$ cat src/rtl/dm_arbiter.sv
// dm_arbiter
// Round-robin arbiter sharing one single-port, registered-read data memory (DM)
// between N_CORE processor cores. One access is in flight at a time:
// IDLE (arbitrate) -> ACCESS (DM performs the access) -> RDATA (reads only).
//
// Ports:
//   clk, rst_n       system clock, asynchronous active-low reset
//   req, we          per-core request (level) and write(1)/read(0) select
//   addr, wdata      per-core address / write data, core i at [i*W +: W]
//   lock             per-core bus-lock request (used only with DM_ARB_LOCK_EN)
//   dm_out           DM read data, valid one cycle after the address
//   gnt              one-hot grant pulse
//   rvalid, rdata    one-hot read-valid pulse and broadcast read data
//   dm_en            DM write enable, high only during ACCESS of a write
//   dm_addr,dm_wdata DM address / write data, held between accesses
//   busy             high whenever the arbiter is not in IDLE
//
// Optional feature: define DM_ARB_LOCK_EN to let a core that finishes an
// access with lock high keep exclusive ownership of the DM (atomic RMW).
// Without it the lock port is ignored.

module dm_arbiter #(
  parameter int N_CORE = 4,
  parameter int ADDR_W = 12,
  parameter int DATA_W = 12
) (
  input  logic                     clk,
  input  logic                     rst_n,
  input  logic [N_CORE-1:0]        req,
  input  logic [N_CORE-1:0]        we,
  input  logic [N_CORE*ADDR_W-1:0] addr,
  input  logic [N_CORE*DATA_W-1:0] wdata,
  input  logic [N_CORE-1:0]        lock,
  input  logic [DATA_W-1:0]        dm_out,
  output logic [N_CORE-1:0]        gnt,
  output logic [N_CORE-1:0]        rvalid,
  output logic [DATA_W-1:0]        rdata,
  output logic                     dm_en,
  output logic [ADDR_W-1:0]        dm_addr,
  output logic [DATA_W-1:0]        dm_wdata,
  output logic                     busy
);

  localparam int IDX_W = (N_CORE > 1) ? $clog2(N_CORE) : 1;
  localparam logic [N_CORE-1:0] ONE = {{(N_CORE-1){1'b0}}, 1'b1};
  localparam logic [IDX_W-1:0] LAST_RST = IDX_W'(N_CORE - 1);

  typedef enum logic [1:0] {IDLE, ACCESS, RDATA} state_t;

  state_t              state, state_nxt;
  logic [N_CORE-1:0]   gnt_nxt, rvalid_nxt;
  logic [DATA_W-1:0]   rdata_nxt, dm_wdata_nxt;
  logic [ADDR_W-1:0]   dm_addr_nxt;
  logic                dm_en_nxt;
  logic [IDX_W-1:0]    last, last_nxt;
  logic [IDX_W-1:0]    owner, owner_nxt;
  logic [N_CORE-1:0]   cand;
  logic                win_found;
  logic [IDX_W-1:0]    win_idx;
  logic [IDX_W-1:0]    idx;
  logic                lock_hold;

`ifdef DM_ARB_LOCK_EN
  logic locked, locked_nxt;

  // The mask is live only while the owner keeps lock asserted; the first IDLE
  // cycle with lock low falls straight back to normal round-robin.
  assign lock_hold = locked && lock[owner];
  assign cand      = lock_hold ? (req & (ONE << owner)) : req;
`else
  logic unused_lock;

  assign unused_lock = ^lock;
  assign lock_hold   = 1'b0;
  assign cand        = req;
`endif

  assign busy = (state != IDLE);

  // Round-robin search starting just after the most recent winner.
  always_comb begin
    win_found = 1'b0;
    win_idx   = '0;
    idx       = '0;
    for (int k = 1; k <= N_CORE; k++) begin
      idx = IDX_W'((int'(last) + k) % N_CORE);
      if (!win_found && cand[idx]) begin
        win_found = 1'b1;
        win_idx   = idx;
      end
    end
  end

  always_comb begin
    state_nxt    = state;
    gnt_nxt      = '0;
    rvalid_nxt   = '0;
    rdata_nxt    = rdata;
    dm_en_nxt    = 1'b0;
    dm_addr_nxt  = dm_addr;
    dm_wdata_nxt = dm_wdata;
    last_nxt     = last;
    owner_nxt    = owner;
`ifdef DM_ARB_LOCK_EN
    locked_nxt   = locked;
`endif
    case (state)
      IDLE: begin
`ifdef DM_ARB_LOCK_EN
        if (locked && !lock[owner]) locked_nxt = 1'b0;
`endif
        if (win_found) begin
          state_nxt    = ACCESS;
          gnt_nxt      = ONE << win_idx;
          dm_addr_nxt  = addr[int'(win_idx)*ADDR_W +: ADDR_W];
          dm_wdata_nxt = wdata[int'(win_idx)*DATA_W +: DATA_W];
          dm_en_nxt    = we[win_idx];
          owner_nxt    = win_idx;
          if (!lock_hold) last_nxt = win_idx;
        end
      end
      // dm_en doubles as the "this access is a write" flag.
      ACCESS: begin
        if (dm_en) begin
          state_nxt = IDLE;
`ifdef DM_ARB_LOCK_EN
          locked_nxt = lock[owner];
`endif
        end else begin
          state_nxt = RDATA;
        end
      end
      RDATA: begin
        state_nxt  = IDLE;
        rdata_nxt  = dm_out;
        rvalid_nxt = ONE << owner;
`ifdef DM_ARB_LOCK_EN
        locked_nxt = lock[owner];
`endif
      end
      default: state_nxt = IDLE;
    endcase
  end

  always_ff @(posedge clk or negedge rst_n) begin
    if (!rst_n) begin
      state    <= IDLE;
      gnt      <= '0;
      rvalid   <= '0;
      rdata    <= '0;
      dm_en    <= 1'b0;
      dm_addr  <= '0;
      dm_wdata <= '0;
      last     <= LAST_RST;
      owner    <= '0;
`ifdef DM_ARB_LOCK_EN
      locked   <= 1'b0;
`endif
    end else begin
      state    <= state_nxt;
      gnt      <= gnt_nxt;
      rvalid   <= rvalid_nxt;
      rdata    <= rdata_nxt;
      dm_en    <= dm_en_nxt;
      dm_addr  <= dm_addr_nxt;
      dm_wdata <= dm_wdata_nxt;
      last     <= last_nxt;
      owner    <= owner_nxt;
`ifdef DM_ARB_LOCK_EN
      locked   <= locked_nxt;
`endif
    end
  end

endmodule
$ cat config.mk
export PLATFORM = asap7
export DESIGN_NAME = dm_arbiter
export DESIGN_NICKNAME = d
export VERILOG_FILES = /design/src/rtl/dm_arbiter.sv
export SDC_FILE = /design/constraint.sdc
export NUM_CORES = 1
export LEC_CHECK = 0
export BUFFER_PORTS_ARGS = -buffer_cell BUFx2_ASAP7_75t_R
export CAP_MARGIN = 20
export CORE_MARGIN = 1.2
export CORE_UTILIZATION = 40
export CORNER = TC
export CTS_CLUSTER_DIAMETER = 10
export DETAILED_ROUTE_END_ITERATION = 16
export GPL_TIMING_DRIVEN = 0
export PLACE_DENSITY_LB_ADDON = 0.15
export SYNTH_ARGS = -nofsm -noshare
export SYNTH_HDL_FRONTEND = slang
export SYNTH_SLANG_ARGS = --single-unit
export TNS_END_PERCENT = 50
$ cat constraint.sdc
# times in ps, capacitances in fF
create_clock -name clk -period 670 [get_ports clk]
set_input_delay 167.5 -clock clk [delete_from_list [all_inputs] [get_ports clk]]
set_output_delay 167.5 -clock clk [all_outputs]
set_load 2 [all_outputs]
$ cat asap7_excerpts/config.mk
# From asap7/config.mk (excerpt)
# The design's config.mk overrides what is set with ?=.
export DONT_USE_CELLS          = *x1p*_ASAP7* *xp*_ASAP7*
export DONT_USE_CELLS          += SDF* ICG*
export MIN_ROUTING_LAYER       ?= M2
export MIN_CLK_ROUTING_LAYER   ?= M4
export MAX_ROUTING_LAYER       ?= M7
$ cat asap7_excerpts/tech.lef
# From asap7/lef/asap7_tech_1x_201209.lef (excerpt)
LAYER M2
  TYPE ROUTING ;
  DIRECTION HORIZONTAL ;
  WIDTH 0.018 ;
  PITCH 0.045 0.036 ;
END M2
LAYER M3
  TYPE ROUTING ;
  DIRECTION VERTICAL ;
  PITCH 0.036 ;
  WIDTH 0.018 ;
END M3
LAYER M4
  TYPE ROUTING ;
  DIRECTION HORIZONTAL ;
  PITCH 0.048 ;
  WIDTH 0.024 ;
END M4
LAYER M5
  TYPE ROUTING ;
  DIRECTION VERTICAL ;
  PITCH 0.048 ;
  WIDTH 0.024 ;
END M5
LAYER M6
  TYPE ROUTING ;
  DIRECTION HORIZONTAL ;
  PITCH 0.064 ;
  WIDTH 0.032 ;
END M6
LAYER M7
  TYPE ROUTING ;
  DIRECTION VERTICAL ;
  PITCH 0.064 ;
  WIDTH 0.032 ;
  TYPE ROUTING ;
  DIRECTION VERTICAL ;
END M7
# From asap7/lef/asap7sc7p5t_28_R_1x_220121a.lef (excerpt)
SITE asap7sc7p5t
  CLASS CORE ;
  SIZE 0.054 BY 0.270 ;
END asap7sc7p5t
$ cat asap7_excerpts/setRC.tcl
# From asap7/setRC.tcl (excerpt)
# kohm/um and fF/um, for estimates until the routed wires are extracted.
set_layer_rc -layer M2 -resistance 4.62311E-02 -capacitance 1.84542E-01
set_layer_rc -layer M3 -resistance 3.63251E-02 -capacitance 1.53955E-01
set_layer_rc -layer M4 -resistance 2.03083E-02 -capacitance 1.89434E-01
set_layer_rc -layer M5 -resistance 1.93005E-02 -capacitance 1.71593E-01
set_layer_rc -layer M6 -resistance 1.18619E-02 -capacitance 1.76146E-01
set_layer_rc -layer M7 -resistance 1.25311E-02 -capacitance 1.47030E-01
set_wire_rc -signal -resistance 3.23151E-02 -capacitance 1.73323E-01
set_wire_rc -clock -resistance 5.13971E-02 -capacitance 1.44549E-01
$ cat asap7_excerpts/cells.lib
/* An excerpt, not the whole library; the values are those that the flow read. It holds, for a
   selection of cell families, the type with the most total area after synthesis (run 1). It also
   covers part of the worst setup path after layout (run 1). Delay tables are given for some arcs of
   that path, cut to the rows and columns near its slews and loads. Where several tables fit an
   arc's edges, the slowest sets its delay; tables that set no delay on this path are left out.
   Further tables are examples, with their first few index points only. Units and nominal
   conditions, the same in each file, are given once. Other cells, attributes and tables are
   omitted. */
/* asap7/lib/NLDM/asap7sc7p5t_AO_RVT_TT_nldm_211120.lib.gz */
library (asap7sc7p5t_AO_RVT_TT_nldm_211120) {
  delay_model : table_lookup;
  capacitive_load_unit (1,ff);
  leakage_power_unit : "1pW";
  time_unit : "1ps";
  voltage_unit : "1V";
  input_threshold_pct_fall : 50;
  input_threshold_pct_rise : 50;
  nom_temperature : 25;
  nom_voltage : 0.7;
  output_threshold_pct_fall : 50;
  output_threshold_pct_rise : 50;
  slew_lower_threshold_pct_fall : 10;
  slew_lower_threshold_pct_rise : 10;
  slew_upper_threshold_pct_fall : 90;
  slew_upper_threshold_pct_rise : 90;
  operating_conditions (PVT_0P7V_25C) {
    process : 1;
    temperature : 25;
    voltage : 0.7;
  }
  lu_table_template (delay_template_7x7_x1) {
    variable_1 : input_net_transition;
    variable_2 : total_output_net_capacitance;
  }
  cell (AO21x1_ASAP7_75t_R) {
    area : 0.08748;
    pin (Y) {
      direction : output;
      function : "(A1 * A2) + (B)";
      timing () {
        related_pin : "A2";
        timing_sense : positive_unate;
        timing_type : combinational;
        cell_fall (delay_template_7x7_x1) {
          index_1 ("20, 40, 80");
          index_2 ("1.44, 2.88");
          values ( \
            "26.3504, 31.5679", \
            "31.4172, 36.8163", \
            "38.3814, 43.853" \
          );
        }
      }
    }
    pin (A1) {
      direction : input;
      capacitance : 0.556025;
    }
    pin (A2) {
      direction : input;
      capacitance : 0.57002;
    }
    pin (B) {
      direction : input;
      capacitance : 0.570737;
    }
  }
  cell (AO221x1_ASAP7_75t_R) {
    area : 0.1458;
    leakage_power () {
      value : 116.07;
    }
    pin (Y) {
      direction : output;
      function : "(A1 * A2) + (B1 * B2) + (C)";
    }
    pin (A1) {
      direction : input;
      capacitance : 0.47191;
    }
    pin (A2) {
      direction : input;
      capacitance : 0.437606;
    }
    pin (B1) {
      direction : input;
      capacitance : 0.517836;
    }
    pin (B2) {
      direction : input;
      capacitance : 0.484954;
    }
    pin (C) {
      direction : input;
      capacitance : 0.481658;
    }
  }
  cell (AOI221x1_ASAP7_75t_R) {
    area : 0.20412;
    pin (Y) {
      direction : output;
      function : "(!A1 * !B1 * !C) + (!A1 * !B2 * !C) + (!A2 * !B1 * !C) + (!A2 * !B2 * !C)";
      timing () {
        related_pin : "B1";
        timing_sense : negative_unate;
        timing_type : combinational;
        when : "(A1 * !A2 * B2 * !C)";
        cell_rise (delay_template_7x7_x1) {
          index_1 ("10, 20");
          index_2 ("5.76, 11.52");
          values ( \
            "43.8217, 77.0849", \
            "46.4419, 79.7317" \
          );
        }
      }
    }
    pin (A1) {
      direction : input;
      capacitance : 0.882277;
    }
    pin (A2) {
      direction : input;
      capacitance : 0.835462;
    }
    pin (B1) {
      direction : input;
      capacitance : 0.88196;
    }
    pin (B2) {
      direction : input;
      capacitance : 0.841105;
    }
    pin (C) {
      direction : input;
      capacitance : 0.869254;
    }
  }
}
/* asap7/lib/NLDM/asap7sc7p5t_INVBUF_RVT_TT_nldm_220122.lib.gz */
library (asap7sc7p5t_INVBUF_RVT_TT_nldm_211120) {
  lu_table_template (delay_template_7x7_x1) {
    variable_1 : input_net_transition;
    variable_2 : total_output_net_capacitance;
  }
  cell (BUFx2_ASAP7_75t_R) {
    area : 0.0729;
    pin (Y) {
      direction : output;
      function : "A";
      timing () {
        related_pin : "A";
        timing_sense : positive_unate;
        timing_type : combinational;
        cell_fall (delay_template_7x7_x1) {
          index_1 ("5, 10, 20, 40");
          index_2 ("1.44, 2.88, 5.76, 11.52, 23.04");
          values ( \
            "18.469, 21.5177, 26.7805, 36.4587, 55.2937", \
            "20.1543, 23.2247, 28.4881, 38.1668, 57.0363", \
            "23.8343, 26.8191, 32.0155, 41.7962, 60.6564", \
            "30.2713, 33.4216, 38.7057, 48.4234, 67.1997" \
          );
        }
      }
    }
    pin (A) {
      direction : input;
      capacitance : 0.534279;
    }
  }
  cell (BUFx3_ASAP7_75t_R) {
    area : 0.08748;
    pin (Y) {
      direction : output;
      function : "A";
      timing () {
        related_pin : "A";
        timing_sense : positive_unate;
        timing_type : combinational;
        cell_rise (delay_template_7x7_x1) {
          index_1 ("80, 160");
          index_2 ("5.76, 11.52");
          values ( \
            "39.5581, 47.4627", \
            "49.3642, 57.2867" \
          );
        }
      }
    }
    pin (A) {
      direction : input;
      capacitance : 0.62959;
    }
  }
}
/* asap7/lib/NLDM/asap7sc7p5t_OA_RVT_TT_nldm_211120.lib.gz */
library (asap7sc7p5t_OA_RVT_TT_nldm_211120) {
  lu_table_template (delay_template_7x7_x1) {
    variable_1 : input_net_transition;
    variable_2 : total_output_net_capacitance;
  }
  cell (OA31x2_ASAP7_75t_R) {
    area : 0.2187;
    leakage_power () {
      value : 191.122;
    }
    pin (Y) {
      direction : output;
      function : "(A1 * B1) + (A2 * B1) + (A3 * B1)";
      timing () {
        related_pin : "A2";
        timing_sense : positive_unate;
        timing_type : combinational;
        cell_rise (delay_template_7x7_x1) {
          index_1 ("10, 20, 40");
          index_2 ("1.44, 2.88");
          values ( \
            "27.3955, 31.3509", \
            "30.4807, 34.4155", \
            "36.6358, 40.5622" \
          );
        }
      }
    }
    pin (A1) {
      direction : input;
      capacitance : 0.881756;
    }
    pin (A2) {
      direction : input;
      capacitance : 0.886317;
    }
    pin (A3) {
      direction : input;
      capacitance : 1.06364;
    }
    pin (B1) {
      direction : input;
      capacitance : 0.5018;
    }
  }
}
/* asap7/lib/NLDM/asap7sc7p5t_SEQ_RVT_TT_nldm_220123.lib */
library (asap7sc7p5t_SEQ_RVT_TT_nldm_220123) {
  power_lut_template (passive_power_template_7x1) {
    variable_1 : input_transition_time;
  }
  cell (DFFASRHQNx1_ASAP7_75t_R) {
    area : 0.37908;
    leakage_power () {
      value : 288.555;
    }
    pin (QN) {
      direction : output;
      function : "IQN";
    }
    pin (CLK) {
      direction : input;
      capacitance : 0.462899;
      internal_power () {
        when : "(!D * !RESETN * !SETN * !QN)";
        rise_power (passive_power_template_7x1) {
          index_1 ("5, 10");
          values ( \
            "0.267014, 0.264108" \
          );
        }
      }
    }
    pin (D) {
      direction : input;
      capacitance : 0.561679;
    }
    pin (RESETN) {
      direction : input;
      capacitance : 0.73979;
    }
    pin (SETN) {
      direction : input;
      capacitance : 1.07945;
    }
    ff (IQN,IQNN) {
      clear : "!SETN";
      clocked_on : "CLK";
      next_state : "!D";
      preset : "!RESETN";
    }
  }
}
/* asap7/lib/NLDM/asap7sc7p5t_SIMPLE_RVT_TT_nldm_211120.lib.gz */
library (asap7sc7p5t_SIMPLE_RVT_TT_nldm_211120) {
  lu_table_template (delay_template_7x7_x1) {
    variable_1 : input_net_transition;
    variable_2 : total_output_net_capacitance;
  }
  power_lut_template (power_template_7x7_x1) {
    variable_1 : input_transition_time;
    variable_2 : total_output_net_capacitance;
  }
  cell (AND3x1_ASAP7_75t_R) {
    area : 0.08748;
    leakage_power () {
      value : 100.76;
    }
    pin (Y) {
      direction : output;
      function : "(A * B * C)";
      timing () {
        related_pin : "C";
        timing_sense : positive_unate;
        timing_type : combinational;
        cell_rise (delay_template_7x7_x1) {
          index_1 ("20, 40");
          index_2 ("0.72, 1.44");
          values ( \
            "26.0358, 29.7683", \
            "28.9377, 32.7618" \
          );
        }
      }
      internal_power () {
        related_pin : "C";
        rise_power (power_template_7x7_x1) {
          index_1 ("5, 10, 20");
          index_2 ("0.72, 1.44, 2.88");
          values ( \
            "0.0961498, 0.100344, 0.104852", \
            "0.092988, 0.09699, 0.101525", \
            "0.0883267, 0.0919577, 0.0942104" \
          );
        }
      }
    }
    pin (A) {
      direction : input;
      capacitance : 0.589755;
    }
    pin (B) {
      direction : input;
      capacitance : 0.553015;
    }
    pin (C) {
      direction : input;
      capacitance : 0.55229;
    }
  }
}
Yosys cells after proc, flatten, opt, wreduce, memory -nomap -nowiden:

Index checks and enable logic that the tools add are counted.

* logic and storage cells: 61
* flip-flop bits (word level): 51
* input bits: 122
* output and inout bits: 46

* add/sub/neg operators: 4
* multipliers: 1
* multiplexer cells: 26
* equality and inequality tests: 3
* shift-type cells: 4
* reduce and logical (&&, ||, !) cells: 9
* magnitude comparators: 5

Operators by type and width (number)
* 48-bit by 32-bit variable part select with 12-bit output: 1
* 48-bit by 7-bit variable part select with 12-bit output: 1
* 2-bit by 3-bit < comparator with 1-bit output (second input constant): 5
* 2-bit two-way mux: 6
* 4-bit two-way mux: 3
* 1-bit two-way mux: 11
* 1-bit binary-select mux with 2-bit select: 5
* 1-bit by 2-bit << shifter with 4-bit output (first input constant): 2
* 2-bit by 1-bit adder with 2-bit output (second input constant): 2
* 2-bit adder (second input constant): 2
* 2-bit by 2-bit multiplier with 4-bit output (second input constant): 1
* 2-bit case mux with 2 select lines: 1
* 1-bit logical AND: 3
* 1-bit logical NOT: 3
* 2-bit by 1-bit equality test with 1-bit output (second input constant): 1
* 2-bit equality test (second input constant): 1
* 2-bit logical NOT: 1
* 2-bit inequality test (second input constant): 1
* 2-bit AND reduction: 1
* 2-bit nonzero test: 1

Logic depth before layout (Yosys ltp):

Gate-level depths: netlist (run 1).

* word-level depth: 17
* mapped depth: 9
* mapped depth without buffers: 6

Worst setup path after synthesis (run 1):

OpenSTA, ideal clock, no wires.

* path type: input to register
* start: in req[1]
* end: reg dm_addr[10]
* library setup time: 19.0 ps
* data arrival time: 371.7 ps
* data required time: 651.0 ps
* path buffers: 4
* slack: 279.3 ps
* stages on the path: 9
* cell sequence: BUFx3 -> NAND2x1 -> AO21x1 -> BUFx2 -> AND3x1 -> BUFx6f -> BUFx12f -> AND3x1 -> OA31x2

* cells in the longest elaborated chain, start to end: 14

RTL lines
* start, declared: line 29 `input logic [N_CORE-1:0] req,`
* 1-bit binary-select mux with 2-bit select: line 87 `if (!win_found && cand[idx]) begin`
* 1-bit two-way mux (not written as such): line 87
* 1-bit two-way mux: line 87
* 1-bit logical NOT: line 87
* 1-bit logical AND: line 87
* 1-bit two-way mux: line 87
* 1-bit logical NOT: line 87
* 1-bit logical AND: line 87
* 1-bit two-way mux: line 87
* 1-bit logical NOT: line 87
* 1-bit logical AND: line 87
* 2-bit two-way mux: line 87
* 2-bit by 2-bit multiplier with 4-bit output: line 115 `dm_addr_nxt = addr[int'(win_idx)*ADDR_W +: ADDR_W];`
* 48-bit by 32-bit variable part select with 12-bit output: line 115
* end signal, assigned: line 165 `dm_addr <= dm_addr_nxt;`
* end, declared: line 39 `output logic [ADDR_W-1:0] dm_addr,`

Several ways; a longest one is shown, not always the timed one. The select of a mux whose other input is x is not followed.
A chain may end at the register's enable or synchronous reset.

Final worst setup path (run 1):

* start: in req[3]
* end: reg dm_addr[4]

Same word-level chain as after synthesis.

Use of the excerpt's cells after synthesis (run 1):

Instances and area
* DFFASRHQNx1: number 51, total area 19.333 um2
* AND3x1: number 67, total area 5.861 um2
* OA31x2: number 25, total area 5.468 um2
* AO221x1: number 25, total area 3.645 um2
* BUFx2: number 19, total area 1.385 um2
* AO21x1: number 15, total area 1.312 um2
* BUFx3: number 4, total area 0.350 um2
* AOI221x1: number 1, total area 0.204 um2
* other types (23): number 141, total area 11.518 um2
* total: number 348, total area 49.076 um2

Cell delays on the worst setup path of the routed design (run 1):

With extracted wires. A load is pins plus wire; the timer also models wire resistance, so a delay can differ from the table's value at that load.

* path type: input to register
* input arrival: 167.5 ps

Arc by arc
* BUFx2: timing arc A -> Y, edge in and out fall -> fall, input wire delay 0.0 ps, input slew 0.1 ps, fanout 6, load capacitance 4.22 fF, cell delay 22.1 ps, output arrival 189.6 ps
* BUFx2: timing arc A -> Y, edge in and out fall -> fall, input wire delay 0.1 ps, input slew 19.7 ps, fanout 10, load capacitance 8.67 fF, cell delay 36.2 ps, output arrival 225.9 ps
* AO21x1: timing arc A2 -> Y, edge in and out fall -> fall, input wire delay 1.1 ps, input slew 36.0 ps, fanout 2, load capacitance 1.57 fF, cell delay 30.8 ps, output arrival 257.8 ps
* AOI221x1: timing arc B1 -> Y, edge in and out fall -> rise, input wire delay 0.1 ps, input slew 16.1 ps, fanout 8, load capacitance 6.73 fF, cell delay 50.4 ps, output arrival 308.3 ps
* BUFx3: timing arc A -> Y, edge in and out rise -> rise, input wire delay 1.4 ps, input slew 98.2 ps, fanout 10, load capacitance 7.83 fF, cell delay 43.7 ps, output arrival 353.5 ps
* AND3x1: timing arc C -> Y, edge in and out rise -> rise, input wire delay 2.2 ps, input slew 31.1 ps, fanout 1, load capacitance 1.08 fF, cell delay 29.5 ps, output arrival 385.2 ps
* OA31x2: timing arc A2 -> Y, edge in and out rise -> rise, input wire delay 0.1 ps, input slew 16.0 ps, fanout 1, load capacitance 1.03 fF, cell delay 28.1 ps, output arrival 413.4 ps

* data arrival time: 413.6 ps
* data required time: 711.7 ps
* slack: 298.2 ps

==> flow_metrics.tcl, run 1 <==
set metrics [dict create \
    worst_hold_path_type "reg -> reg" \
    die-area_um2 181.6 \
    worstSetupPathType "in -> reg" \
    rows 40 \
    critPathRequiredTime_ps 712 \
    final.setup.tns_ps 0 \
    synth_comb_area_leader "compound AO/OA/AOI/OAI gates" \
    synthXorXnorAreaFrac_pct 0 \
    crit_fanout 10 \
    clkTransAtPathRegs_ps 29 \
    final_period_minus_worst_setup_slack_ps 371.8 \
    n_fill_cell 700 \
    power_per_cell_area_nw_per_um2 9183 \
    slew_violations 0 \
    final_hold_vio_count 0 \
    post_route_insts_no_fill 648 \
    pre_cts_slack_ps 236.9 \
    total_global_routing_track_utilization_pct 9.134 \
    synth_top_cell_by_area "DFFASRHQNx1" \
    total_via_count_after_detailed_routing 4367 \
    route.detailed.wl_per_inst_um 2.194 \
    outcome "finished, final reports clean" \
    gp_routability_congestion 0.5697 \
    setup_slack_ps 298.2 \
    dpl-instance-area_um2 65.41 \
    power.leakage_nw 43.09 \
    tightestPinTransition_ps 248.3 \
    finish.net_count 689 \
    post_cts.repair.setup_buffers 0 \
    cts_sinks 51 \
    drv_cap 0 \
    post_cts.resized_instances 0 \
    ir_drop_mv 3.958 \
    postSynth.asyncResetShare_pct 100.0 \
    io_pins 168 \
    synth_fa_ha_area_share_pct 0 \
    synthToLayoutAreaGrowth_pct 34.88 \
    synth.top_cell.area_share_pct 39.39 \
    drt-total-wl_um 1422 \
    crit_path_end_kind "register" \
    ys_ff_latch 51 \
    ys_dominant_reg_cell "DFFASRHQNx1" \
    synth_sequential_area_ratio_pct 39.39 \
    die_width_um 13.48 \
    h-tree-depth 2 \
    first_global_vias 4035 \
    yosysWarningCount 1 \
    timing.final.crit_share_pct 55.49 \
    most_used_standard_cell_by_instance_count_after_synthesis "AND3x1" \
    syn_area_per_cell_um2 0.1410 \
    detail_route.first_pass.iterations 3 \
    chipHeight_um 13.48 \
    post_synth_instance_area_um2 49.08 \
    postSynthCellCount 348 \
    post-dp-hpwl_um 1119 \
    finish.instance_area_um2 66.19 \
    synth_compound_area_share_pct 26.35 \
    diodes 0 \
    wire_length_of_the_first_global_routing_pass_um 2078 \
    grt_start_max_net_pins 52 \
    finalSetupViolCount 0 \
    max_slew_margin_pct 22.39 \
    worstSkewPairLatency_ps 60 \
    simple_gate_share_of_the_synthesized_area_pct 23.08 \
    synth_top_area_cells "DFFASRHQNx1 39%, AND3x1 12%, OA31x2 11%" \
    critical_path_arrival_ps 414 \
    cts_max_path_buffers 2 \
    synth.top_cells.by_count "67 x AND3x1, 56 x INVx1, 51 x DFFASRHQNx1, 29 x NAND2x1" \
    root_buffer "BUFx4" \
    port_buffers 162 \
    max_freq_mhz 2690 \
    final.setup_skew_ps 4.657 \
    ant_nets 0 \
    core_um2 119.0 \
    number_of_buffers_added_to_fix_hold_violations_after_cts 0 \
    first_iter_violations 72 \
    ys_types 31 \
    totalPowerFinal_uw 607.8 \
    via_to_cell_ratio 6.739 \
    drc 0 \
    number_of_buffers_created_by_cts 5 \
    effective_utilization_at_floorplan_pct 41.25 \
    crit_path_start_kind "input pin" \
    tritoncts "done" \
    post_route_cells_drive_above_1_share_pct 44.72 \
    global_route.overflow_total 0 \
    cell_count_post_placement 640 \
    whs_ps 62.44 \
    grt_setup_unrepaired "no" \
    finalCoreUtilization_pct 55.64 \
]
-- metal layers --
layer	GRT usage [%]	wire length, um	vias to the layer above
M7	0	0	-
M6	0	0	0
M5	5.267	139	0
M4	2.997	155	116
M3	16.54	615	311
M2	20.55	512	2341
M1	-	-	1599
-- sequential cells by signal (all words and copies together), names as in the netlist --
name      count
dm_addr      12
dm_wdata     12
rdata        12
gnt           4
rvalid        4
last          2
owner         2
state         2
dm_en         1
-- cell families (layout without fill, tap and decap cells) --
group | count (synthesis) | after routing
simple gates | 124 | 124
flops | 51 | 51
compound gates | 85 | 85
other cells | 1 | 51
buf+inv | 87 | 257
-- worst max-delay path: stages --
cell      delay, ps
BUFx2            22
BUFx2            36
AO21x1           31
AOI221x1         50
BUFx3            44
AND3x1           29
OA31x2           28
-- path summary, 6_finish.rpt --
kind	start	endpoint	slack, ps	depth (start not counted)
hold reg to reg	dm_en$_DFF_PN0_	state[1]$_DFFE_PN0P_	62	1
max in group asynchronous	rst_n	last[1]$_DFFE_PN1P_	416	1
hold / removal	dm_en$_DFF_PN0_	state[1]$_DFFE_PN0P_	62	1
min in group asynchronous	rst_n	dm_addr[0]$_DFFE_PN0P_	145	1
setup reg to reg	last[1]$_DFFE_PN1P_	dm_addr[4]$_DFFE_PN0P_	339	7
setup / recovery	req[3]	dm_addr[4]$_DFFE_PN0P_	298	7
-- cell usage in the layout, fill, tap and decap left out, drive strengths merged, types with 4 or more instances in the layout --
cell       synthesis  layout
AND2              10      10
AND3              67      67
AND4               9       9
AO21              15      15
AO221             25      25
AOI21              4       4
BUF               30     198
DFFASRHQN         51      51
INV               57      59
NAND2             29      29
OA21               7       7
OA31              25      25
TIEHI              1      51
-- report_power, final --
| part | leakage [nW] | total [mW] | switching (mW) | internal (mW) |
|---|---|---|---|---|
| combinational | 33.3 | 0.386 | 0.198 | 0.188 |
| clock | 0.921 | 0.0474 | 0.0305 | 0.0169 |
| sequential | 8.88 | 0.174 | 0.0250 | 0.149 |
| total | 43.1 | 0.608 | 0.253 | 0.355 |
-- final cells by class --
type,count,area [um2],area share [%]
Clock buffer,6,0.5832,0.8811
Inverter,57,2.508,3.789
Timing Repair Buffer,162,11.81,17.84
Sequential cell,51,19.33,29.21
Tie cell,51,2.231,3.370
Buffer,30,2.931,4.427
Clock inverter,2,0.2041,0.3084
Tap cell,80,2.333,3.524
Multi-Input combinational cell,209,24.26,36.65
(Power assumes the default switching activity.)
==> inputs of run 2 (changes only) <==
Clock period 670 ps to 325 ps, I/O delays scaled along.
==> flow_metrics.tcl, run 2 (synthesis gave the netlist of run 1 again) <==
set metrics [dict create \
    outcome "finished, final reports clean" \
    finish.net_count 691 \
    post_route_insts_no_fill 650 \
    ant_nets 0 \
    port_buffers 162 \
    power.leakage_nw 43.30 \
    total_global_routing_track_utilization_pct 9.142 \
    n_fill_cell 700 \
    post_cts.resized_instances 0 \
    core_um2 119.0 \
    most-common-layout-cells "182 x BUFx2, 67 x AND3x1, 56 x INVx1" \
    crit_path_end_kind "register" \
    pre_cts_slack_ps -21.88 \
    max_slew_margin_pct 22.39 \
    clkTransAtPathRegs_ps 30 \
    final_common_cell "BUFx2" \
    totalPowerFinal_mw 1.257 \
    rows 40 \
    drv_cap 0 \
    crit_path_top_delay_cell "DFFASRHQNx1" \
    tightestPinTransition_ps 248.3 \
    power_per_cell_area_nw_per_um2 18940 \
    cp.buffers_inverters 2 \
    drc 0 \
    first_global_vias 4042 \
    synthToLayoutAreaGrowth_pct 35.24 \
    ff_latch_area_um2 19.33 \
    multi_input_comb_area_um2 24.26 \
    route.detailed.wl_per_inst_um 2.189 \
    final_period_minus_worst_setup_slack_ps 316.1 \
    crit_fanout 10 \
    route.layer.m2.wl_um 503 \
    wire_length_of_the_first_global_routing_pass_um 2078 \
    cts_max_path_buffers 2 \
    drt-total-wl_um 1423 \
    critical_path_arrival_ps 359 \
    timing.critical_path.from "last[1]$_DFFE_PN1P_" \
    worst_hold_path_type "in -> reg" \
    total_via_count_after_detailed_routing 4361 \
    post_route_cells_drive_above_1_share_pct 44.91 \
    reg2reg_from "last[1]$_DFFE_PN1P_" \
    worstSkewPairLatency_ps 60 \
    crit_chain "BUFx4f -> NAND2x1 -> AO22x1 -> AO221x1 -> BUFx2 -> AND3x1 -> OA31x2" \
    root_buffer "BUFx4" \
    timing.final.crit_share_pct 97.26 \
    cts_sinks 51 \
    tritoncts "done" \
    m4_length_um 166 \
    setup_slack_ps 8.895 \
    die-area_um2 181.6 \
    hold_path.startpoint "we[0]" \
    gp_routability_congestion 0.5697 \
    chipHeight_um 13.48 \
    finalCoreUtilization_pct 55.78 \
    global_route.overflow_total 0 \
    final.setup_skew_ps 4.426 \
    max_freq_mhz 3164 \
    largest_registers "dm_addr (12), dm_wdata (12), rdata (12)" \
    number_of_buffers_created_by_cts 5 \
    diodes 0 \
    first_iter_violations 75 \
    crit_path_start_kind "register" \
    via_to_cell_ratio 6.709 \
    dr_wl_m3_um 616 \
    critPathRequiredTime_ps 368 \
    worst_path_dominant_cell_family "compound AO/OA/AOI/OAI gates" \
    detail_route.first_pass.iterations 4 \
    die_width_um 13.48 \
    critical-path-max-stage-delay_ps 73 \
    io_pins 168 \
    finalSetupViolCount 0 \
    ir_drop_mv 8.178 \
    slew_violations 0 \
    cell_count_post_placement 640 \
    h-tree-depth 2 \
    grt_setup_unrepaired "no" \
    worstSetupPathType "reg -> reg" \
    grt_start_max_net_pins 52 \
    effective_utilization_at_floorplan_pct 41.25 \
    post-dp-hpwl_um 1119 \
    final_hold_vio_count 0 \
]
[run 2: changes by cell type in the layout (fill, tap and decap cells not counted)]
cell / previous run / this run
BUFx3: 4 / 6
[run 2: layer usage]
metal	GRT usage [%]	part of all wire, %
M3	16.57	43
M7	0	0
M6	0	0
M4	2.953	12
M2	20.63	35
M5	5.222	9.6
[run 2: per-stage QoR]
stage | setup TNS [ps] | cell area [um2] | hold WS [ps]
6_report | 0 | 66.37 | 48.70
3_3_place_gp | -341.0 | 65.41 | 63.86
2_1_floorplan | 0 | 51.26 | 54.58
3_5_place_dp | -426.5 | 65.41 | 63.58
5_1_grt | 0 | 66.37 | 46.79
4_1_cts | 0 | 66.37 | 47.52
[run 2: worst min-delay path, delay by kind of cell]
family / cells / cell delay, ps
buffers and inverters: 1 / 15
AOI/OAI and AO/OA: 1 / 18
and+or+nand+nor: 1 / 14
[run 2: final timing paths]
kind,endpoint,slack (ps),cells past startpoint
max reg2reg,dm_addr[1]$_DFFE_PN0P_,9,7
max,dm_addr[1]$_DFFE_PN0P_,9,7
min in group asynchronous,dm_addr[0]$_DFFE_PN0P_,61,1
max in group asynchronous,last[1]$_DFFE_PN1P_,157,1
min,dm_en$_DFF_PN0_,49,3
min reg2reg,state[1]$_DFFE_PN0P_,62,1
[run 2: timing repair]
action	CTS	global route
hold buffers	0	0
setup endpoints to repair	12	0
setup buffers	2	0
endpoints found under the hold margin	0	0
[run 2: final cells by class]
| cell class | count | area share (%) |
|---|---|---|
| clock inverters | 2 | 0.3076 |
| flip-flops and latches | 51 | 29.13 |
| tie cells | 51 | 3.361 |
| plain buffers | 30 | 4.416 |
| well taps | 80 | 3.515 |
| multi-input cells | 209 | 36.56 |
| repair buffers | 164 | 18.06 |
| inverters | 57 | 3.779 |
| clock buffers | 6 | 0.8787 |
[run 2: report_power, final]
group | switching, mW | internal [mW] | total [mW] | leakage [nW]
clock | 0.0631 | 0.0349 | 0.0980 | 0.921
combinational | 0.408 | 0.392 | 0.800 | 33.5
sequential | 0.0514 | 0.308 | 0.359 | 8.88
total | 0.523 | 0.734 | 1.26 | 43.3
==> inputs of run 3 (changes only) <==
Settings changed: BUFFER_PORTS_ARGS -buffer_cell BUFx2_ASAP7_75t_R to -buffer_cell BUFx3_ASAP7_75t_R.
Clock period 325 ps to 309 ps, I/O delays scaled along.
==> flow_metrics.tcl, run 3 (synthesis gave the netlist of run 1 again) <==
set metrics [dict create \
    outcome "finished, final reports clean" \
    crit_path_end_kind "register" \
    most-common-layout-cells "176 x BUFx3, 67 x AND3x1, 56 x INVx1" \
    root_buffer "BUFx4" \
    cts_max_path_buffers 2 \
    pwr-share-clk_pct 7.4 \
    setup.reg_to_reg.worst_slack_ps 9 \
    cts_sinks 51 \
    total_global_routing_track_utilization_pct 9.253 \
    finalSetupViolCount 0 \
    wire_length_of_the_first_global_routing_pass_um 2112 \
    effective_utilization_at_floorplan_pct 41.25 \
    via_to_cell_ratio 6.664 \
    drt-total-wl_um 1430 \
    critical-path-max-stage-delay_ps 63 \
    slew_violations 0 \
    timing.critical_path.from "last[0]$_DFFE_PN1P_" \
    finish.net_count 698 \
    n_fill_cell 680 \
    total_via_count_after_detailed_routing 4378 \
    port_buffers 162 \
    finalCoreUtilization_pct 58.68 \
    clkTransAtPathRegs_ps 30 \
    post_route_insts_no_fill 657 \
    tightestPinTransition_ps 170.7 \
    worstSetupPathType "reg -> reg" \
    final_common_cell "BUFx3" \
    cell_count_post_placement 640 \
    final.setup.tns_ps 0 \
    finish.instance_area_um2 69.81 \
    power.leakage_nw 50.40 \
    whs_ps 30.72 \
    largest_registers "dm_addr (12), dm_wdata (12), rdata (12)" \
    cellInternalPower_uw 832.2 \
    ant_nets 0 \
    io_pins 168 \
    route.detailed.wl_per_inst_um 2.177 \
    critPathRequiredTime_ps 352 \
    synthToLayoutAreaGrowth_pct 42.25 \
    switching_power_uw 557.1 \
    diodes 0 \
    max_slew_margin_pct 46.66 \
    max_freq_mhz 3333 \
    grt_start_max_net_pins 52 \
    power_per_cell_area_nw_per_um2 19900 \
    final_hold_vio_count 0 \
    grt_setup_unrepaired "no" \
    global_route.overflow_total 0 \
    dpl-instance-area_um2 67.77 \
    worst_hold_path_type "in -> async" \
    tritoncts "done" \
    power.switching_fraction_pct 40.10 \
    critical_path_arrival_ps 343 \
    final_period_minus_worst_setup_slack_ps 300.0 \
    h-tree-depth 2 \
    die-area_um2 181.6 \
    seq_power_share_pct 27.2 \
    chipHeight_um 13.48 \
    reg2reg_from "last[0]$_DFFE_PN1P_" \
    die_width_um 13.48 \
    drv_cap 0 \
    detail_route.first_pass.iterations 4 \
    number_of_buffers_created_by_cts 5 \
    post-dp-hpwl_um 1128 \
    final.setup_skew_ps 3.965 \
    crit_path_start_kind "register" \
    drc 0 \
    crit_fanout 10 \
    worstSkewPairLatency_ps 60 \
    comb_power_share_pct 65.4 \
    gp_routability_congestion 0.5688 \
    post_route_cells_drive_above_1_share_pct 45.75 \
    timing.final.crit_share_pct 97.08 \
    first_iter_violations 92 \
    core_um2 119.0 \
    crit_chain "BUFx6f -> OR2x2 -> OR2x2 -> BUFx6f -> AND3x1 -> BUFx6f -> BUFx12f -> AND3x1 -> OA31x2" \
    crit_path_top_delay_cell "DFFASRHQNx1" \
    rows 40 \
    critical_path.most_common_cell "BUFx6f" \
    first_global_vias 4136 \
    ir_drop_mv 8.514 \
]
[run 3: layer usage]
layer / share of wire [%] / vias up / wire length (um) / global-route usage (%)
M1: - / 1617 / - / -
M2: 36 / 2298 / 518 / 21.00
M3: 43 / 335 / 609 / 16.52
M4: 10 / 124 / 150 / 2.603
M5: 11 / 2 / 151 / 5.852
M6: 0 / 2 / 0 / 0
M7: 0 / - / 0 / 0
[run 3: power groups by stage]
stage	sequential (mW)	combinational [mW]	clock [mW]
6_report	0.379	0.909	0.102
5_1_grt	0.384	0.947	0.110
4_1_cts	0.379	0.891	0.104
3_5_place_dp	0.385	0.880	0
3_3_place_gp	0.383	0.874	0
2_1_floorplan	0.377	0.638	0
[run 3: timing repair]
action / 4_1_cts / 5_1_grt
setup buffers: 4 / 5
pin swaps: 1 / 0
hold buffers: 0 / 0
gates resized for setup: 2 / 6
endpoints found under the setup margin: 19 / 25
[run 3: path summary, 6_finish.rpt]
| path | endpoint | cells after the start |
|---|---|---|
| max in group asynchronous | last[1]$_DFFE_PN1P_ | 1 |
| min in group clk | dm_en$_DFF_PN0_ | 3 |
| max reg2reg | dm_addr[3]$_DFFE_PN0P_ | 9 |
| min | dm_wdata[9]$_DFFE_PN0P_ | 1 |
| min reg2reg | state[1]$_DFFE_PN0P_ | 1 |
| max | dm_addr[3]$_DFFE_PN0P_ | 9 |
[run 3: per-stage QoR]
step                setup slack, ps  total power [mW]
detailed placement           -25.00             1.265
CTS                           1.202             1.373
global placement             -24.01             1.257
finish                        9.013             1.389
floorplan                     8.544             1.015
global route                 0.3301             1.442
[run 3: cell type report]
cell class | count | area (um2) | area share [%]
Clock inverter | 2 | 0.3937 | 0.5639
Buffer | 30 | 3.135 | 4.490
Tap cell | 80 | 2.333 | 3.342
Inverter | 57 | 2.508 | 3.592
Sequential cell | 51 | 19.33 | 27.69
Clock buffer | 6 | 0.5832 | 0.8354
Tie cell | 51 | 2.231 | 3.195
Multi-Input combinational cell | 209 | 24.28 | 34.77
Timing Repair Buffer | 171 | 15.02 | 21.51
[run 3: worst max-delay path, delay by kind of cell, from the launching register on]
family / cells / cell delay (ps)
AOI/OAI and AO/OA: 1 / 29
buffers and inverters: 4 / 88
DFF: 1 / 63
and+or+nand+nor: 4 / 99
